**config.mk**
```make
export PLATFORM = asap7
export DESIGN_NAME = cpu_nios_oci_dct_packer
export DESIGN_NICKNAME = d
export VERILOG_FILES = /design/src/rtl/cpu_nios_oci_dct_packer.sv
export SDC_FILE = /design/constraint.sdc
export NUM_CORES = 1
export LEC_CHECK = 0
export BUFFER_PORTS_ARGS = -buffer_cell BUFx2_ASAP7_75t_R
export CAP_MARGIN = 20
export CORE_UTILIZATION = 24
export CORNER = TC
export DETAILED_ROUTE_END_ITERATION = 8
export PLACE_DENSITY = 0.5
export SLEW_MARGIN = 20
export SYNTH_ARGS = -nofsm -noshare
export SYNTH_HDL_FRONTEND = slang
export SYNTH_SLANG_ARGS = --single-unit
```
**constraint.sdc**
```tcl
# times in ps, capacitances in fF
create_clock -name clk -period 512 [get_ports clk]
set_input_delay 51.2 -clock clk [delete_from_list [all_inputs] [get_ports clk]]
set_output_delay 51.2 -clock clk [all_outputs]
set_load 0.5 [all_outputs]
```
**src/rtl/cpu_nios_oci_dct_packer.sv**
```systemverilog
// rtl/cpu_nios_oci_dct_packer.sv - packs 2-bit trace atoms into frames
//
// Purpose: accumulates 2-bit OCI trace atoms into 2*ATOMS-bit frames. Each
// frame goes out through a one-deep holding register with a valid/ready
// handshake. An end-of-test drain sequence flushes the last partial frame.
//
// Ports:
//   clk, reset        clock; asynchronous active-high reset
//   atom_valid/atom   atom offered; atom_ready accepts it (state only)
//   flush             close current partial frame (pulse)
//   test_end          start end-of-test drain (pulse)
//   dct_buffer        frame, atom k at bits [2k+1:2k], unused bits 0
//   dct_count         atoms in frame; 0 while out_valid is low
//   out_valid/ready   frame handshake
//   test_ending       high during drain
//   test_has_ended    high once drained; sticky until reset
module cpu_nios_oci_dct_packer #(
  parameter int ATOMS = 15,
  localparam int BW = 2 * ATOMS,
  localparam int CW = $clog2(ATOMS + 1)
) (
  input  logic          clk,
  input  logic          reset,
  input  logic          atom_valid,
  input  logic [1:0]    atom,
  output logic          atom_ready,
  input  logic          flush,
  input  logic          test_end,
  output logic [BW-1:0] dct_buffer,
  output logic [CW-1:0] dct_count,
  output logic          out_valid,
  input  logic          out_ready,
  output logic          test_ending,
  output logic          test_has_ended
);

  typedef enum logic [1:0] {
    ST_RUN   = 2'd0,
    ST_DRAIN = 2'd1,
    ST_ENDED = 2'd2
  } state_e;

  state_e        state_q, state_d;
  logic [BW-1:0] acc_q, acc_d;
  logic [CW-1:0] acc_cnt_q, acc_cnt_d;
  logic          flush_pend_q, flush_pend_d;
  logic [BW-1:0] hold_buf_q, hold_buf_d;
  logic [CW-1:0] hold_cnt_q, hold_cnt_d;
  logic          out_valid_q, out_valid_d;

  logic          accept;
  logic          hold_free;
  logic          flush_in;
  logic          transfer;
  logic [CW-1:0] next_cnt;
  logic [BW-1:0] acc_ins;

  // Readiness depends only on state so a producer can never be stalled by its
  // own valid; it is forced low while reset is held so every output reads 0.
  assign atom_ready = !reset && (state_q == ST_RUN) && (acc_cnt_q < CW'(ATOMS));
  assign accept     = atom_valid && atom_ready;
  assign hold_free  = !out_valid_q || out_ready;
  assign flush_in   = flush && (state_q != ST_ENDED);
  assign next_cnt   = acc_cnt_q + CW'(accept);

  // Slots above acc_cnt are always zero, so OR-ing the shifted atom in is
  // equivalent to a slot write.
  assign acc_ins = accept ? (acc_q | (BW'(atom) << {acc_cnt_q, 1'b0})) : acc_q;

  assign transfer = hold_free && (next_cnt != '0) &&
                    ((next_cnt == CW'(ATOMS)) || flush_in || flush_pend_q ||
                     (state_q == ST_DRAIN));

  always_comb begin
    acc_d        = acc_ins;
    acc_cnt_d    = next_cnt;
    flush_pend_d = flush_pend_q;
    hold_buf_d   = hold_buf_q;
    hold_cnt_d   = hold_cnt_q;
    out_valid_d  = out_valid_q;

    if (transfer) begin
      hold_buf_d   = acc_ins;
      hold_cnt_d   = next_cnt;
      out_valid_d  = 1'b1;
      acc_d        = '0;
      acc_cnt_d    = '0;
      flush_pend_d = 1'b0;
    end else begin
      // Flush against a busy holding register is remembered; an empty flush is not.
      if (flush_in && (next_cnt != '0)) begin
        flush_pend_d = 1'b1;
      end
      if (out_valid_q && out_ready) begin
        hold_buf_d  = '0;
        hold_cnt_d  = '0;
        out_valid_d = 1'b0;
      end
    end
  end

  always_comb begin
    state_d = state_q;
    case (state_q)
      ST_RUN:   if (test_end) state_d = ST_DRAIN;
      ST_DRAIN: if ((acc_cnt_q == '0) && hold_free) state_d = ST_ENDED;
      ST_ENDED: state_d = ST_ENDED;
      default:  state_d = ST_RUN;
    endcase
  end

  always_ff @(posedge clk or posedge reset) begin
    if (reset) begin
      state_q      <= ST_RUN;
      acc_q        <= '0;
      acc_cnt_q    <= '0;
      flush_pend_q <= 1'b0;
      hold_buf_q   <= '0;
      hold_cnt_q   <= '0;
      out_valid_q  <= 1'b0;
    end else begin
      state_q      <= state_d;
      acc_q        <= acc_d;
      acc_cnt_q    <= acc_cnt_d;
      flush_pend_q <= flush_pend_d;
      hold_buf_q   <= hold_buf_d;
      hold_cnt_q   <= hold_cnt_d;
      out_valid_q  <= out_valid_d;
    end
  end

  assign dct_buffer     = hold_buf_q;
  assign dct_count      = hold_cnt_q;
  assign out_valid      = out_valid_q;
  assign test_ending    = (state_q == ST_DRAIN);
  assign test_has_ended = (state_q == ST_ENDED);

endmodule

```
After elaboration in Yosys (flattened, before gate mapping) --
Index checks and enable logic that the tools add are counted.
Operators by class: add/sub/neg operators 1, order comparisons 1, equal/unequal tests 6, shift operators 1, multiplexer cells 14, bitwise logic cells 1, reduce and logical (&&, ||, !) cells 21
Operators by type and width (count):
- $mux W30 | 4
- $or A30 B30 Y30 | 1
- $shl A2 B5 Y30 | 1
- $mux W4 | 3
- $logic_and A1 B1 Y1 | 9
- $pmux W2 S3 | 1
- $add A4 B1 Y4 | 1
- $eq A4 B4 Y1 const B | 1
- $logic_not A4 Y1 | 1
- $logic_or A1 B1 Y1 | 4
- $lt A4 B4 Y1 const B | 1
- $mux W1 | 4
- $mux W2 | 2
- $ne A2 B2 Y1 const B | 2
- $reduce_bool A2 Y1 | 2
- $reduce_bool A4 Y1 | 1
- $eq A2 B1 Y1 const B | 1
- $eq A2 B2 Y1 const B | 1
- $logic_not A1 Y1 | 2
- $logic_not A2 Y1 | 1
- $ne A2 B1 Y1 const B | 1
- $reduce_and A2 Y1 | 1
Word-level totals: register bits after elaboration 72, output and inout bits 38, logic and storage cells 52

Longest topological paths before layout --
Gate-level depths: netlist (run 1).
depth after elaboration 11, gate-level depth with buffers 9

Least setup slack after synthesis (run 1) --
No wires, ideal clock.
path type input port to flip-flop, from input port reset, to register hold_cnt_q[1] (netlist: dct_count[1]), data arrival time 408.9 ps, setup slack 75.5 ps, stages 5, buffers on the path 0, cell sequence INVx1 > AND5x1 > AO21x1 > NAND2x1 > OAI22x1
Between the ends: word-level cells in the longest chain between the ends 11, elaborated cells on any way between the ends 14, classes of those cells add/sub (1); eq/ne (1); mux (1); reduce/logical (11)
Ends and longest elaborated chain:
- start, declared | line 23 | input logic reset,
- $logic_not A1 Y1 (no source line) *
- $logic_and A1 B1 Y1 * (2 in series) | line 60 | assign atom_ready = !reset && (state_q == ST_RUN) && (acc_cnt_q < CW'(ATOMS));
- $logic_and A1 B1 Y1 * | line 61 | assign accept = atom_valid && atom_ready;
- $add A4 B1 Y4 * | line 64 | assign next_cnt = acc_cnt_q + CW'(accept);
- $eq A4 B4 Y1 | line 71 | ((next_cnt == CW'(ATOMS)) || flush_in || flush_pend_q ||
- $logic_or A1 B1 Y1 (3 in series) | line 71
- $logic_and A1 B1 Y1 | line 70 | assign transfer = hold_free && (next_cnt != '0) &&
- $mux W4 or $reduce_bool A2 Y1 (tied branches)
- end signal, assigned | line 127 | hold_cnt_q <= hold_cnt_d;
- end, declared | line 48 | logic [CW-1:0] hold_cnt_q, hold_cnt_d;
Mark *: on every way between the ends. The rest lies on a longest branch, timed or not. A chain may end at the register's enable or synchronous reset.

Final worst setup path (run 1) --
from register acc_cnt_q[2], to register hold_buf_q[19] (netlist: dct_buffer[19])
Between the ends: word-level cells in the longest chain between the ends 10, elaborated cells on any way between the ends 16, classes of those cells add/sub (1); order compare (1); eq/ne (1); shift (1); mux (2); bitwise (1); reduce/logical (9)
Ends and longest elaborated chain:
- start, declared | line 45 | logic [CW-1:0] acc_cnt_q, acc_cnt_d;
- start signal, assigned | line 124 | acc_cnt_q <= acc_cnt_d;
- $lt A4 B4 Y1 | line 60
- $logic_and A1 B1 Y1 | line 60
- $logic_and A1 B1 Y1 | line 61
- $add A4 B1 Y4 | line 64
- $eq A4 B4 Y1 | line 71
- $logic_or A1 B1 Y1 (3 in series) | line 71
- $logic_and A1 B1 Y1 | line 70
- $mux W30 or $reduce_bool A2 Y1 (tied branches)
- end signal, assigned | line 126 | hold_buf_q <= hold_buf_d;
- end, declared | line 47 | logic [BW-1:0] hold_buf_q, hold_buf_d;
Parallel ways exist; a longest one is shown, timed or not.

==> impl_metrics.csv, run 1 <==
group,metric,value,unit
detailed_routing,routedWlPerCell,1.88,um
yosys,syn-mean-instance-area,0.169,sq um
hold_path,hp-class,"input port to flop",
timing,slew_violations,0,
critical_path,r2r_cells,4,
floorplan,ios,46,
cells_and_area,area_growth,17.6,%
critical_path,r2r_start,"acc_cnt_q[2]$_DFF_PP0_",
timing,setup_tns,0,ps
yosys,yosysSeqAreaShare,0.556,
yosys,yosysUniqueCellTypes,30,
placed_design,gp_congestion,0.555,
timing,hold_violations,0,
cells_and_area,utilization,0.288,
placed_design,hpwl,684,um
yosys,ys.flop_type,"DFFASRHQNx1",
clocking,clockBufferDepth,2,
timing,period_needed,376,ps
timing,relSlewSlack,0.293,
critical_path,crit_required,552,ps
cells_and_area,n_antenna_cell,0,
placed_design,port_buffers,45,
yosys,yosys_warnings,1,
detailed_routing,drtIter0Drc,57,
clocking,clock_latency,63,ps
cells_and_area,drive_above_1_share,0.299,
clocking,cts_resized,0,
clocking,clock-sinks,72,
yosys,yosysTopAreaCell,"DFFASRHQNx1",
outcome,status,"completed",
global_route,grt_use_total,0.0463,
placed_design,pre_cts_ws,155,ps
detailed_routing,drt-total-wl,961,um
critical_path,crit_path_start_kind,"flop",
yosys,synth.top_cell.area_share,0.556,
hold_path,whs_path_depth,2,
global_route,grt_pass1_wl,1540,um
power_and_ir_drop,irDropWorstVdd,2360,uV
floorplan,die_width,16.3,um
global_route,grt_max_degree,40,
flow_run,cap_violations,0,
hold_path,hold_start,"test_end",
power_and_ir_drop,total_leakage_power,0.0373,uW
cells_and_area,fillers,982,
critical_path,worstSetupPathType,"flop to flop",
timing,timing.final.ws_setup,136,ps
timing,max_freq,2660,MHz
detailed_routing,dr_total_vias,3002,
floorplan,core_area,200,sq um
power_and_ir_drop,p_per_area,10400,nW/um^2
critical_path,end_kind,"flop",
timing,period_share,0.734,
timing,rsz0062_at_grt,"no",
detailed_routing,drc_errors,0,
global_route,grt_overflow,0,
hold_path,hold_end,"state_q[0]$_DFFE_PP0P_",
timing,finalSetupViolCount,0,
cells_and_area,fin_nets,411,
timing,hold-worst-slack,16.7,ps
global_route,grt_pass1_vias,2898,
critical_path,rrSetupSlack,136,ps
yosys,synth_most_common_cell,"DFFASRHQNx1",
clocking,path_clk_slew,21,ps
critical_path,r2r-end,"dct_buffer[19]$_DFFE_PP0P_",
clocking,tritoncts,"built",
yosys,synthArstFlopShare,1.00,
detailed_routing,via_per_inst,5.86,
detailed_routing,drt.antenna.violating_nets,0,
timing,tightest_slew,226,ps
floorplan,die_area,266,sq um
detailed_routing,drt_pass1_iterations,3,
yosys,postSynthCellCount,290,
clocking,numCtsBuffers,9,
clocking,cts-hold-fix-buffers,0,
floorplan,fp.dieH,16.3,um
floorplan,num_rows,52,
floorplan,start_util,0.245,
clocking,root_buffer,"BUFx4",
yosys,synth_top_cells_by_count,"DFFASRHQNx1 (72), INVx1 (46), OAI22x1 (34), NOR2x1 (33), OA21x2 (33)",
yosys,syn_area,49.0,sq um
placed_design,placedCellCount,496,
yosys,ys_top_cells_by_area,"DFFASRHQNx1 (56%), OAI22x1 (10%), OA21x2 (6.9%)",
timing,skew,3.62,ps
critical_path,crit_path_max_fanout,32,
critical_path,arrival,416,ps
yosys,ys_ff_latch,72,
clocking,h-tree-depth,3,
critical_path,crit_start,"acc_cnt_q[2]$_DFF_PP0_",
clocking,post-cts-setup-buffers,0,
cells_and_area,layoutNonFillerInstCount,512,
cells by family after synthesis:
group | share of synthesized area
buffers and inverters | 0.101
AOI/OAI and AO/OA | 0.209
DFF | 0.556
xor gates and xnor gates | 0.00654
and+or+nand+nor | 0.126
other | 0.000892
cells in the final DEF (no fill, tap or decap), types with 2 or more instances in the layout:
| cell | instances |
|---|---|
| DFFASRHQNx1 | 72 |
| TIEHIx1 | 72 |
| BUFx2 | 48 |
| INVx1 | 45 |
| OAI22x1 | 34 |
| OA21x2 | 33 |
| NOR2x1 | 33 |
| NAND2x1 | 11 |
| BUFx4 | 9 |
| OR3x1 | 6 |
| OR2x2 | 6 |
| AND2x2 | 4 |
| OA211x2 | 4 |
| AND3x1 | 3 |
| OR4x1 | 3 |
| BUFx3 | 3 |
| AOI21x1 | 2 |
| AO21x1 | 2 |
| AND4x2 | 2 |
| XNOR2x2 | 2 |
| BUFx10 | 2 |
critical path: stages, from the launching register on:
cell	delay (ps)
DFFASRHQNx1	98
OR3x1	42
OA33x2	53
AO21x2	84
OAI22x1	43
worst max-delay path by stage:
stage	slack (ps)	end	cells after the start
after detailed placement	155	dct_buffer[8]$_DFFE_PP0P_	5
after global routing	128	dct_buffer[17]$_DFFE_PP0P_	5
after floorplan	76	dct_count[1]$_DFFE_PP0P_	5
after CTS	148	dct_buffer[8]$_DFFE_PP0P_	5
after global placement	160	dct_buffer[8]$_DFFE_PP0P_	5
final	136	dct_buffer[19]$_DFFE_PP0P_	4
routing by layer:
layer  vias to the layer above  global-route usage  wire [um]
M3                         107              0.0863        458
M1                        1112                   -          -
M4                          36              0.0205         63
M6                           0                   0          0
M2                        1747               0.106        409
M7                           -                   0          0
M5                           0              0.0154         29
power breakdown:
group	switching, uW	internal, uW	leakage, uW	total [uW]
clock	56.3	60.9	0.00223	117
sequential	39.8	205	0.0105	245
combinational	139	101	0.0246	240
total	235	367	0.0373	602
per-stage QoR:
stage / area (sq um) / total power [uW]
floorplan: 52.2 / 478
global route: 57.7 / 632
CTS: 57.7 / 611
finish: 57.7 / 602
global placement: 55.9 / 492
detailed placement: 55.9 / 494
area by class of cell:
type,instances,area (sq um),share of cell area
Clock buffer,15,1.72,0.0298
Inverter,47,2.10,0.0364
Timing Repair Buffer,48,3.54,0.0614
Sequential cell,72,27.3,0.473
Tie cell,72,3.15,0.0546
Multi-Input combinational cell,153,16.8,0.290
Tap cell,104,3.03,0.0526
Clock inverter,1,0.0875,0.00152
flip-flops by register name (all words and copies together) (netlist names):
name	count
acc_cnt_q	4
flush_pend_q	1
out_valid	1
state_q	2
dct_buffer	30
dct_count	4
acc_q	30
Power figures use the tool's default switching activity.
==> inputs of run 2 (changes only) <==
==> constraint.sdc (replaced) <==
# times in ps, capacitances in fF
create_clock -name clk -period 351 [get_ports clk]
set_input_delay 35.1 -clock clk [delete_from_list [all_inputs] [get_ports clk]]
set_output_delay 35.1 -clock clk [all_outputs]
set_load 0.5 [all_outputs]
==> run 2 against run 1 <==
Power rose by 52%. Flip-flop and latch count did not move. Final cell count rose by 1.4%. Clock power rose by 63%. Clock skew fell by 0.11 ps. Combinational power rose by 53%. Die area did not move. Utilization rose by 0.50 points. First-iteration DRC count rose by 16%. Non-clock buffer count rose by 7. Register-to-register slack got worse by 110 ps. Critical endpoint is now dct_buffer[20]$_DFFE_PP0P_.
==> impl_metrics.csv, run 2 (synthesized netlist as in run 1, its figures left out) <==
group,metric,value,unit
hold_path,hold_start,"flush",
critical_path,crit_path_start_kind,"flop",
clocking,tritoncts,"built",
detailed_routing,via_per_inst,5.84,
power_and_ir_drop,finalPower,915,uW
floorplan,fp.dieH,16.3,um
detailed_routing,drtIter0Drc,66,
clocking,clockBufferDepth,2,
cells_and_area,drive_above_1_share,0.311,
clocking,root_buffer,"BUFx4",
clocking,clock_latency,64,ps
placed_design,port_buffers,45,
global_route,grt_pass1_wl,1530,um
timing,skew,3.51,ps
critical_path,rrSetupSlack,21,ps
timing,relSlewSlack,0.284,
critical_path,slowest_delay,87,ps
timing,max_freq,3030,MHz
detailed_routing,routedWlPerCell,1.88,um
critical_path,r2r_cells,6,
hold_path,hold_end,"flush_pend_q$_DFFE_PP0P_",
critical_path,crit_cells,6,
critical_path,arrival,386,ps
critical_path,r2r-end,"dct_buffer[20]$_DFFE_PP0P_",
cells_and_area,fin_nets,418,
global_route,grt_max_degree,73,
timing,period_share,0.939,
cells_and_area,fillers,920,
clocking,cts_resized,0,
placed_design,gp_congestion,0.546,
global_route,grt_overflow,0,
timing,period_needed,330,ps
timing,hold_violations,0,
floorplan,num_rows,52,
placed_design,hpwl,704,um
global_route,grt_use_total,0.0466,
cells_and_area,area_growth,19.6,%
critical_path,crit_path_max_fanout,15,
detailed_routing,drc_errors,0,
timing,slew_violations,0,
floorplan,ios,46,
critical_path,cp_cell_sequence,"NAND2x1, OR3x1, OA211x2, AOI211x1, BUFx3, OAI22x1",
power_and_ir_drop,total_leakage_power,0.0393,uW
detailed_routing,dr_total_vias,3032,
detailed_routing,drt_pass1_iterations,3,
floorplan,die_area,266,sq um
clocking,h-tree-depth,3,
timing,setup_tns,0,ps
power_and_ir_drop,p_sw_frac,0.384,
power_and_ir_drop,irDropWorstVdd,3440,uV
clocking,path_clk_slew,22,ps
power_and_ir_drop,p_sw,351,uW
outcome,status,"completed",
detailed_routing,drt-total-wl,974,um
clocking,numCtsBuffers,9,
critical_path,end_kind,"flop",
hold_path,hp-class,"input port to flop",
critical_path,crit_required,408,ps
critical_path,worst-path-buf-inv,1,
timing,tightest_slew,229,ps
detailed_routing,drt.antenna.violating_nets,0,
power_and_ir_drop,p_per_area,15600,nW/um^2
power_and_ir_drop,power_frac_comb,0.403,
critical_path,critPathTopFamily,"compound AO/OA/AOI/OAI gates",
flow_run,cap_violations,0,
global_route,grt_pass1_vias,2881,
floorplan,core_area,200,sq um
critical_path,slowest_stage,"DFFASRHQNx1",
critical_path,r2r_start,"state_q[0]$_DFFE_PP0P_",
hold_path,whs_path_depth,4,
timing,finalSetupViolCount,0,
power_and_ir_drop,power_frac_seq,0.389,
floorplan,die_width,16.3,um
power_and_ir_drop,p_int,564,uW
critical_path,worstSetupPathType,"flop to flop",
cells_and_area,mostFrequentLayoutCells,"DFFASRHQNx1 (72), TIEHIx1 (72), BUFx2 (46)",
timing,rsz0062_at_grt,"no",
power_and_ir_drop,p_clk_frac,0.209,
cells_and_area,n_antenna_cell,0,
floorplan,start_util,0.245,
clocking,clock-sinks,72,
[run 2: changes by cell type in the layout (fill, tap and decap cells not counted), sizes merged]
cell,delta
INV,+1
BUF,+6
[run 2: layout make-up]
cell class | count | area [sq um] | area share
inverter | 47 | 2.10 | 0.0358
multi-input combinational | 153 | 16.8 | 0.286
tap | 104 | 3.03 | 0.0517
timing repair buffer | 55 | 4.26 | 0.0726
sequential | 72 | 27.3 | 0.465
clock buffer | 14 | 1.91 | 0.0326
clock inverter | 2 | 0.175 | 0.00298
tie | 72 | 3.15 | 0.0537
[run 2: how the worst max path moves through the flow]
stage,end,slack [ps],from
6_report,dct_buffer[20]$_DFFE_PP0P_,21,state_q[0]$_DFFE_PP0P_
5_1_grt,dct_buffer[11]$_DFFE_PP0P_,9,state_q[0]$_DFFE_PP0P_
4_1_cts,dct_buffer[20]$_DFFE_PP0P_,23,state_q[0]$_DFFE_PP0P_
3_5_place_dp,dct_buffer[20]$_DFFE_PP0P_,31,state_q[0]$_DFFE_PP0P_
3_3_place_gp,dct_buffer[3]$_DFFE_PP0P_,34,state_q[1]$_DFFE_PP0P_
2_1_floorplan,dct_buffer[11]$_DFFE_PP0P_,52,state_q[1]$_DFFE_PP0P_
[run 2: power by group through the flow]
stage | clock network, uW | registers [uW] | logic, uW
4_1_cts | 196 | 357 | 375
2_1_floorplan | 0 | 353 | 345
6_report | 191 | 356 | 368
5_1_grt | 204 | 362 | 392
3_3_place_gp | 0 | 362 | 372
3_5_place_dp | 0 | 363 | 373
[run 2: stage by stage]
step,instances,util,hold slack (ps),instance area [sq um],setup WS [ps]
global route,519,0.293,4.60,58.7,8.83
CTS,519,0.293,6.90,58.7,23.5
finish,519,0.293,9.04,58.7,21.3
floorplan,361,-,53.7,52.2,51.7
detailed placement,502,0.282,57.7,56.5,30.7
global placement,502,0.282,57.5,56.5,34.4
[run 2: timing repair]
action / 4_1_cts / 5_1_grt
endpoints found under the hold margin: 1 / 0
hold buffers: 1 / 0
setup buffers: 0 / 0
[run 2: routing by layer]
| metal | routed length [um] | GRT usage | part of all wire |
|---|---|---|---|
| M7 | 0 | 0 | 0 |
| M6 | 0 | 0 | 0 |
| M5 | 31 | 0.0147 | 0.032 |
| M4 | 72 | 0.0226 | 0.074 |
| M3 | 469 | 0.0881 | 0.48 |
| M2 | 401 | 0.104 | 0.41 |
[run 2: worst register-to-register path: stages, from the launching register on]
cell and delay (ps):
DFFASRHQNx1 87, NAND2x1 22, OR3x1 59, OA211x2 55, AOI211x1 22, BUFx3 47
OAI22x1 30
==> inputs of run 3 (changes only) <==
--- a/config.mk
+++ b/config.mk
@@ -10,7 +10,7 @@
 export CORE_UTILIZATION = 24
 export CORNER = TC
 export DETAILED_ROUTE_END_ITERATION = 8
-export PLACE_DENSITY = 0.5
+export GPL_ROUTABILITY_DRIVEN = 0
 export SLEW_MARGIN = 20
 export SYNTH_ARGS = -nofsm -noshare
 export SYNTH_HDL_FRONTEND = slang
==> run 3 against run 2 <==
Clock skew grew 0.94 ps. Combinational power about the same. Largest cell class unchanged. Flip-flop and latch count did not move. Clock power decreased by 16%. Critical path type unchanged.
==> impl_metrics.csv, run 3 (synthesized netlist as in run 1, its figures left out) <==
group,metric,value,unit
timing,max_freq,3080,MHz
critical_path,r2r-end,"dct_buffer[6]$_DFFE_PP0P_",
timing,slew_violations,0,
timing,period_needed,325,ps
critical_path,crit_required,392,ps
floorplan,ios,46,
clocking,h-tree-depth,3,
placed_design,place_area,56.6,sq um
timing,relSlewSlack,0.411,
critical_path,end_kind,"flop",
cells_and_area,mostFrequentLayoutCells,"DFFASRHQNx1 (72), TIEHIx1 (72), BUFx2 (49)",
clocking,cts_resized,0,
hold_path,hp-class,"input port to flop",
placed_design,port_buffers,45,
cells_and_area,area_growth,19.4,%
floorplan,fp.dieH,16.3,um
critical_path,crit_path_start_kind,"flop",
clocking,clockBufferDepth,2,
flow_run,cap_violations,0,
detailed_routing,drtIter0Drc,73,
clocking,post-cts-setup-buffers,0,
cells_and_area,fin_nets,422,
placed_design,hpwl,713,um
hold_path,hold_end,"flush_pend_q$_DFFE_PP0P_",
critical_path,r2r_start,"state_q[1]$_DFFE_PP0P_",
critical_path,r2r_cells,6,
clocking,numCtsBuffers,9,
detailed_routing,drt-total-wl,946,um
global_route,grt_max_degree,64,
power_and_ir_drop,total_leakage_power,0.0389,uW
detailed_routing,drt.antenna.violating_nets,0,
global_route,grt_overflow,0,
critical_path,worstSetupPathType,"flop to flop",
global_route,grt_pass1_vias,2914,
timing,finalSetupViolCount,0,
global_route,grt_pass1_wl,1530,um
timing,period_share,0.926,
detailed_routing,drt_pass1_iterations,4,
critical_path,crit_path_max_fanout,17,
timing,hold_violations,0,
power_and_ir_drop,p_per_area,15100,nW/um^2
timing,setup_tns,0,ps
clocking,tritoncts,"built",
floorplan,die_area,266,sq um
detailed_routing,dr_total_vias,3038,
clocking,clock_latency,63,ps
critical_path,arrival,366,ps
detailed_routing,via_per_inst,5.81,
critical_path,rrSetupSlack,26,ps
global_route,grt_use_total,0.0450,
cells_and_area,final_cell_area,58.5,sq um
floorplan,core_area,200,sq um
outcome,status,"completed",
clocking,cts-hold-fix-buffers,3,
clocking,root_buffer,"BUFx4",
cells_and_area,drive_above_1_share,0.317,
cells_and_area,fillers,915,
timing,skew,4.45,ps
floorplan,die_width,16.3,um
detailed_routing,drc_errors,0,
hold_path,hold_start,"flush",
floorplan,start_util,0.245,
hold_path,whs_path_depth,4,
clocking,clock-sinks,72,
power_and_ir_drop,irDropWorstVdd,4150,uV
floorplan,num_rows,52,
timing,rsz0062_at_grt,"no",
timing,tightest_slew,188,ps
clocking,path_clk_slew,23,ps
cells_and_area,utilization,0.292,
cells_and_area,n_antenna_cell,0,
detailed_routing,routedWlPerCell,1.81,um
==> run 3: cell types whose count changed in the layout (fill, tap and decap cells not counted), sizes merged <==
cell,change
BUF,+2
INV,+2
==> run 3: worst max-delay path, stage by stage (launching register included) <==
cell and delay (ps):
DFFASRHQNx1 87, INVx3 16, OA211x2 35, OA33x2 57
AO21x2 34, BUFx3 37, OAI22x1 26
==> run 3: metal layers <==
| layer | vias up | wire length [um] | track usage |
|---|---|---|---|
| M4 | 31 | 76 | 0.0185 |
| M7 | - | 0 | 0 |
| M2 | 1726 | 393 | 0.105 |
| M6 | 0 | 0 | 0 |
| M5 | 0 | 19 | 0.00850 |
| M3 | 147 | 456 | 0.0881 |
| M1 | 1134 | - | - |
==> run 3: worst max path at each step <==
stage	cells after the start	slack [ps]	to	start
finish	6	26	dct_buffer[6]$_DFFE_PP0P_	state_q[1]$_DFFE_PP0P_
global route	6	16	dct_buffer[2]$_DFFE_PP0P_	state_q[1]$_DFFE_PP0P_
CTS	6	29	dct_buffer[6]$_DFFE_PP0P_	state_q[1]$_DFFE_PP0P_
detailed placement	6	32	dct_buffer[6]$_DFFE_PP0P_	state_q[1]$_DFFE_PP0P_
global placement	6	37	dct_buffer[3]$_DFFE_PP0P_	state_q[1]$_DFFE_PP0P_
floorplan	8	52	dct_buffer[11]$_DFFE_PP0P_	state_q[1]$_DFFE_PP0P_
==> run 3: per-stage QoR <==
stage / instances / hold WS (ps) / setup slack, ps / power, uW
after floorplan: 361 / 53.7 / 51.7 / 697
after global placement: 504 / 52.7 / 37.0 / 731
after detailed placement: 504 / 53.4 / 32.4 / 735
after CTS: 523 / 9.63 / 28.8 / 895
after global routing: 523 / 8.16 / 16.2 / 925
final: 523 / 9.97 / 26.0 / 885
==> run 3: report_power, final <==
group	internal (uW)	switching [uW]	leakage, uW
logic	159	209	0.0263
clock network	75.3	85.9	0.00205
registers	299	56.8	0.0105
==> run 3: final cells by class <==
type	count	area, sq um	share of cell area
Clock buffer	12	1.37	0.0234
Timing Repair Buffer	59	4.52	0.0772
Inverter	47	2.10	0.0359
Multi-Input combinational cell	153	16.8	0.286
Clock inverter	4	0.321	0.00548
Tie cell	72	3.15	0.0538
Sequential cell	72	27.3	0.466
Tap cell	104	3.03	0.0518
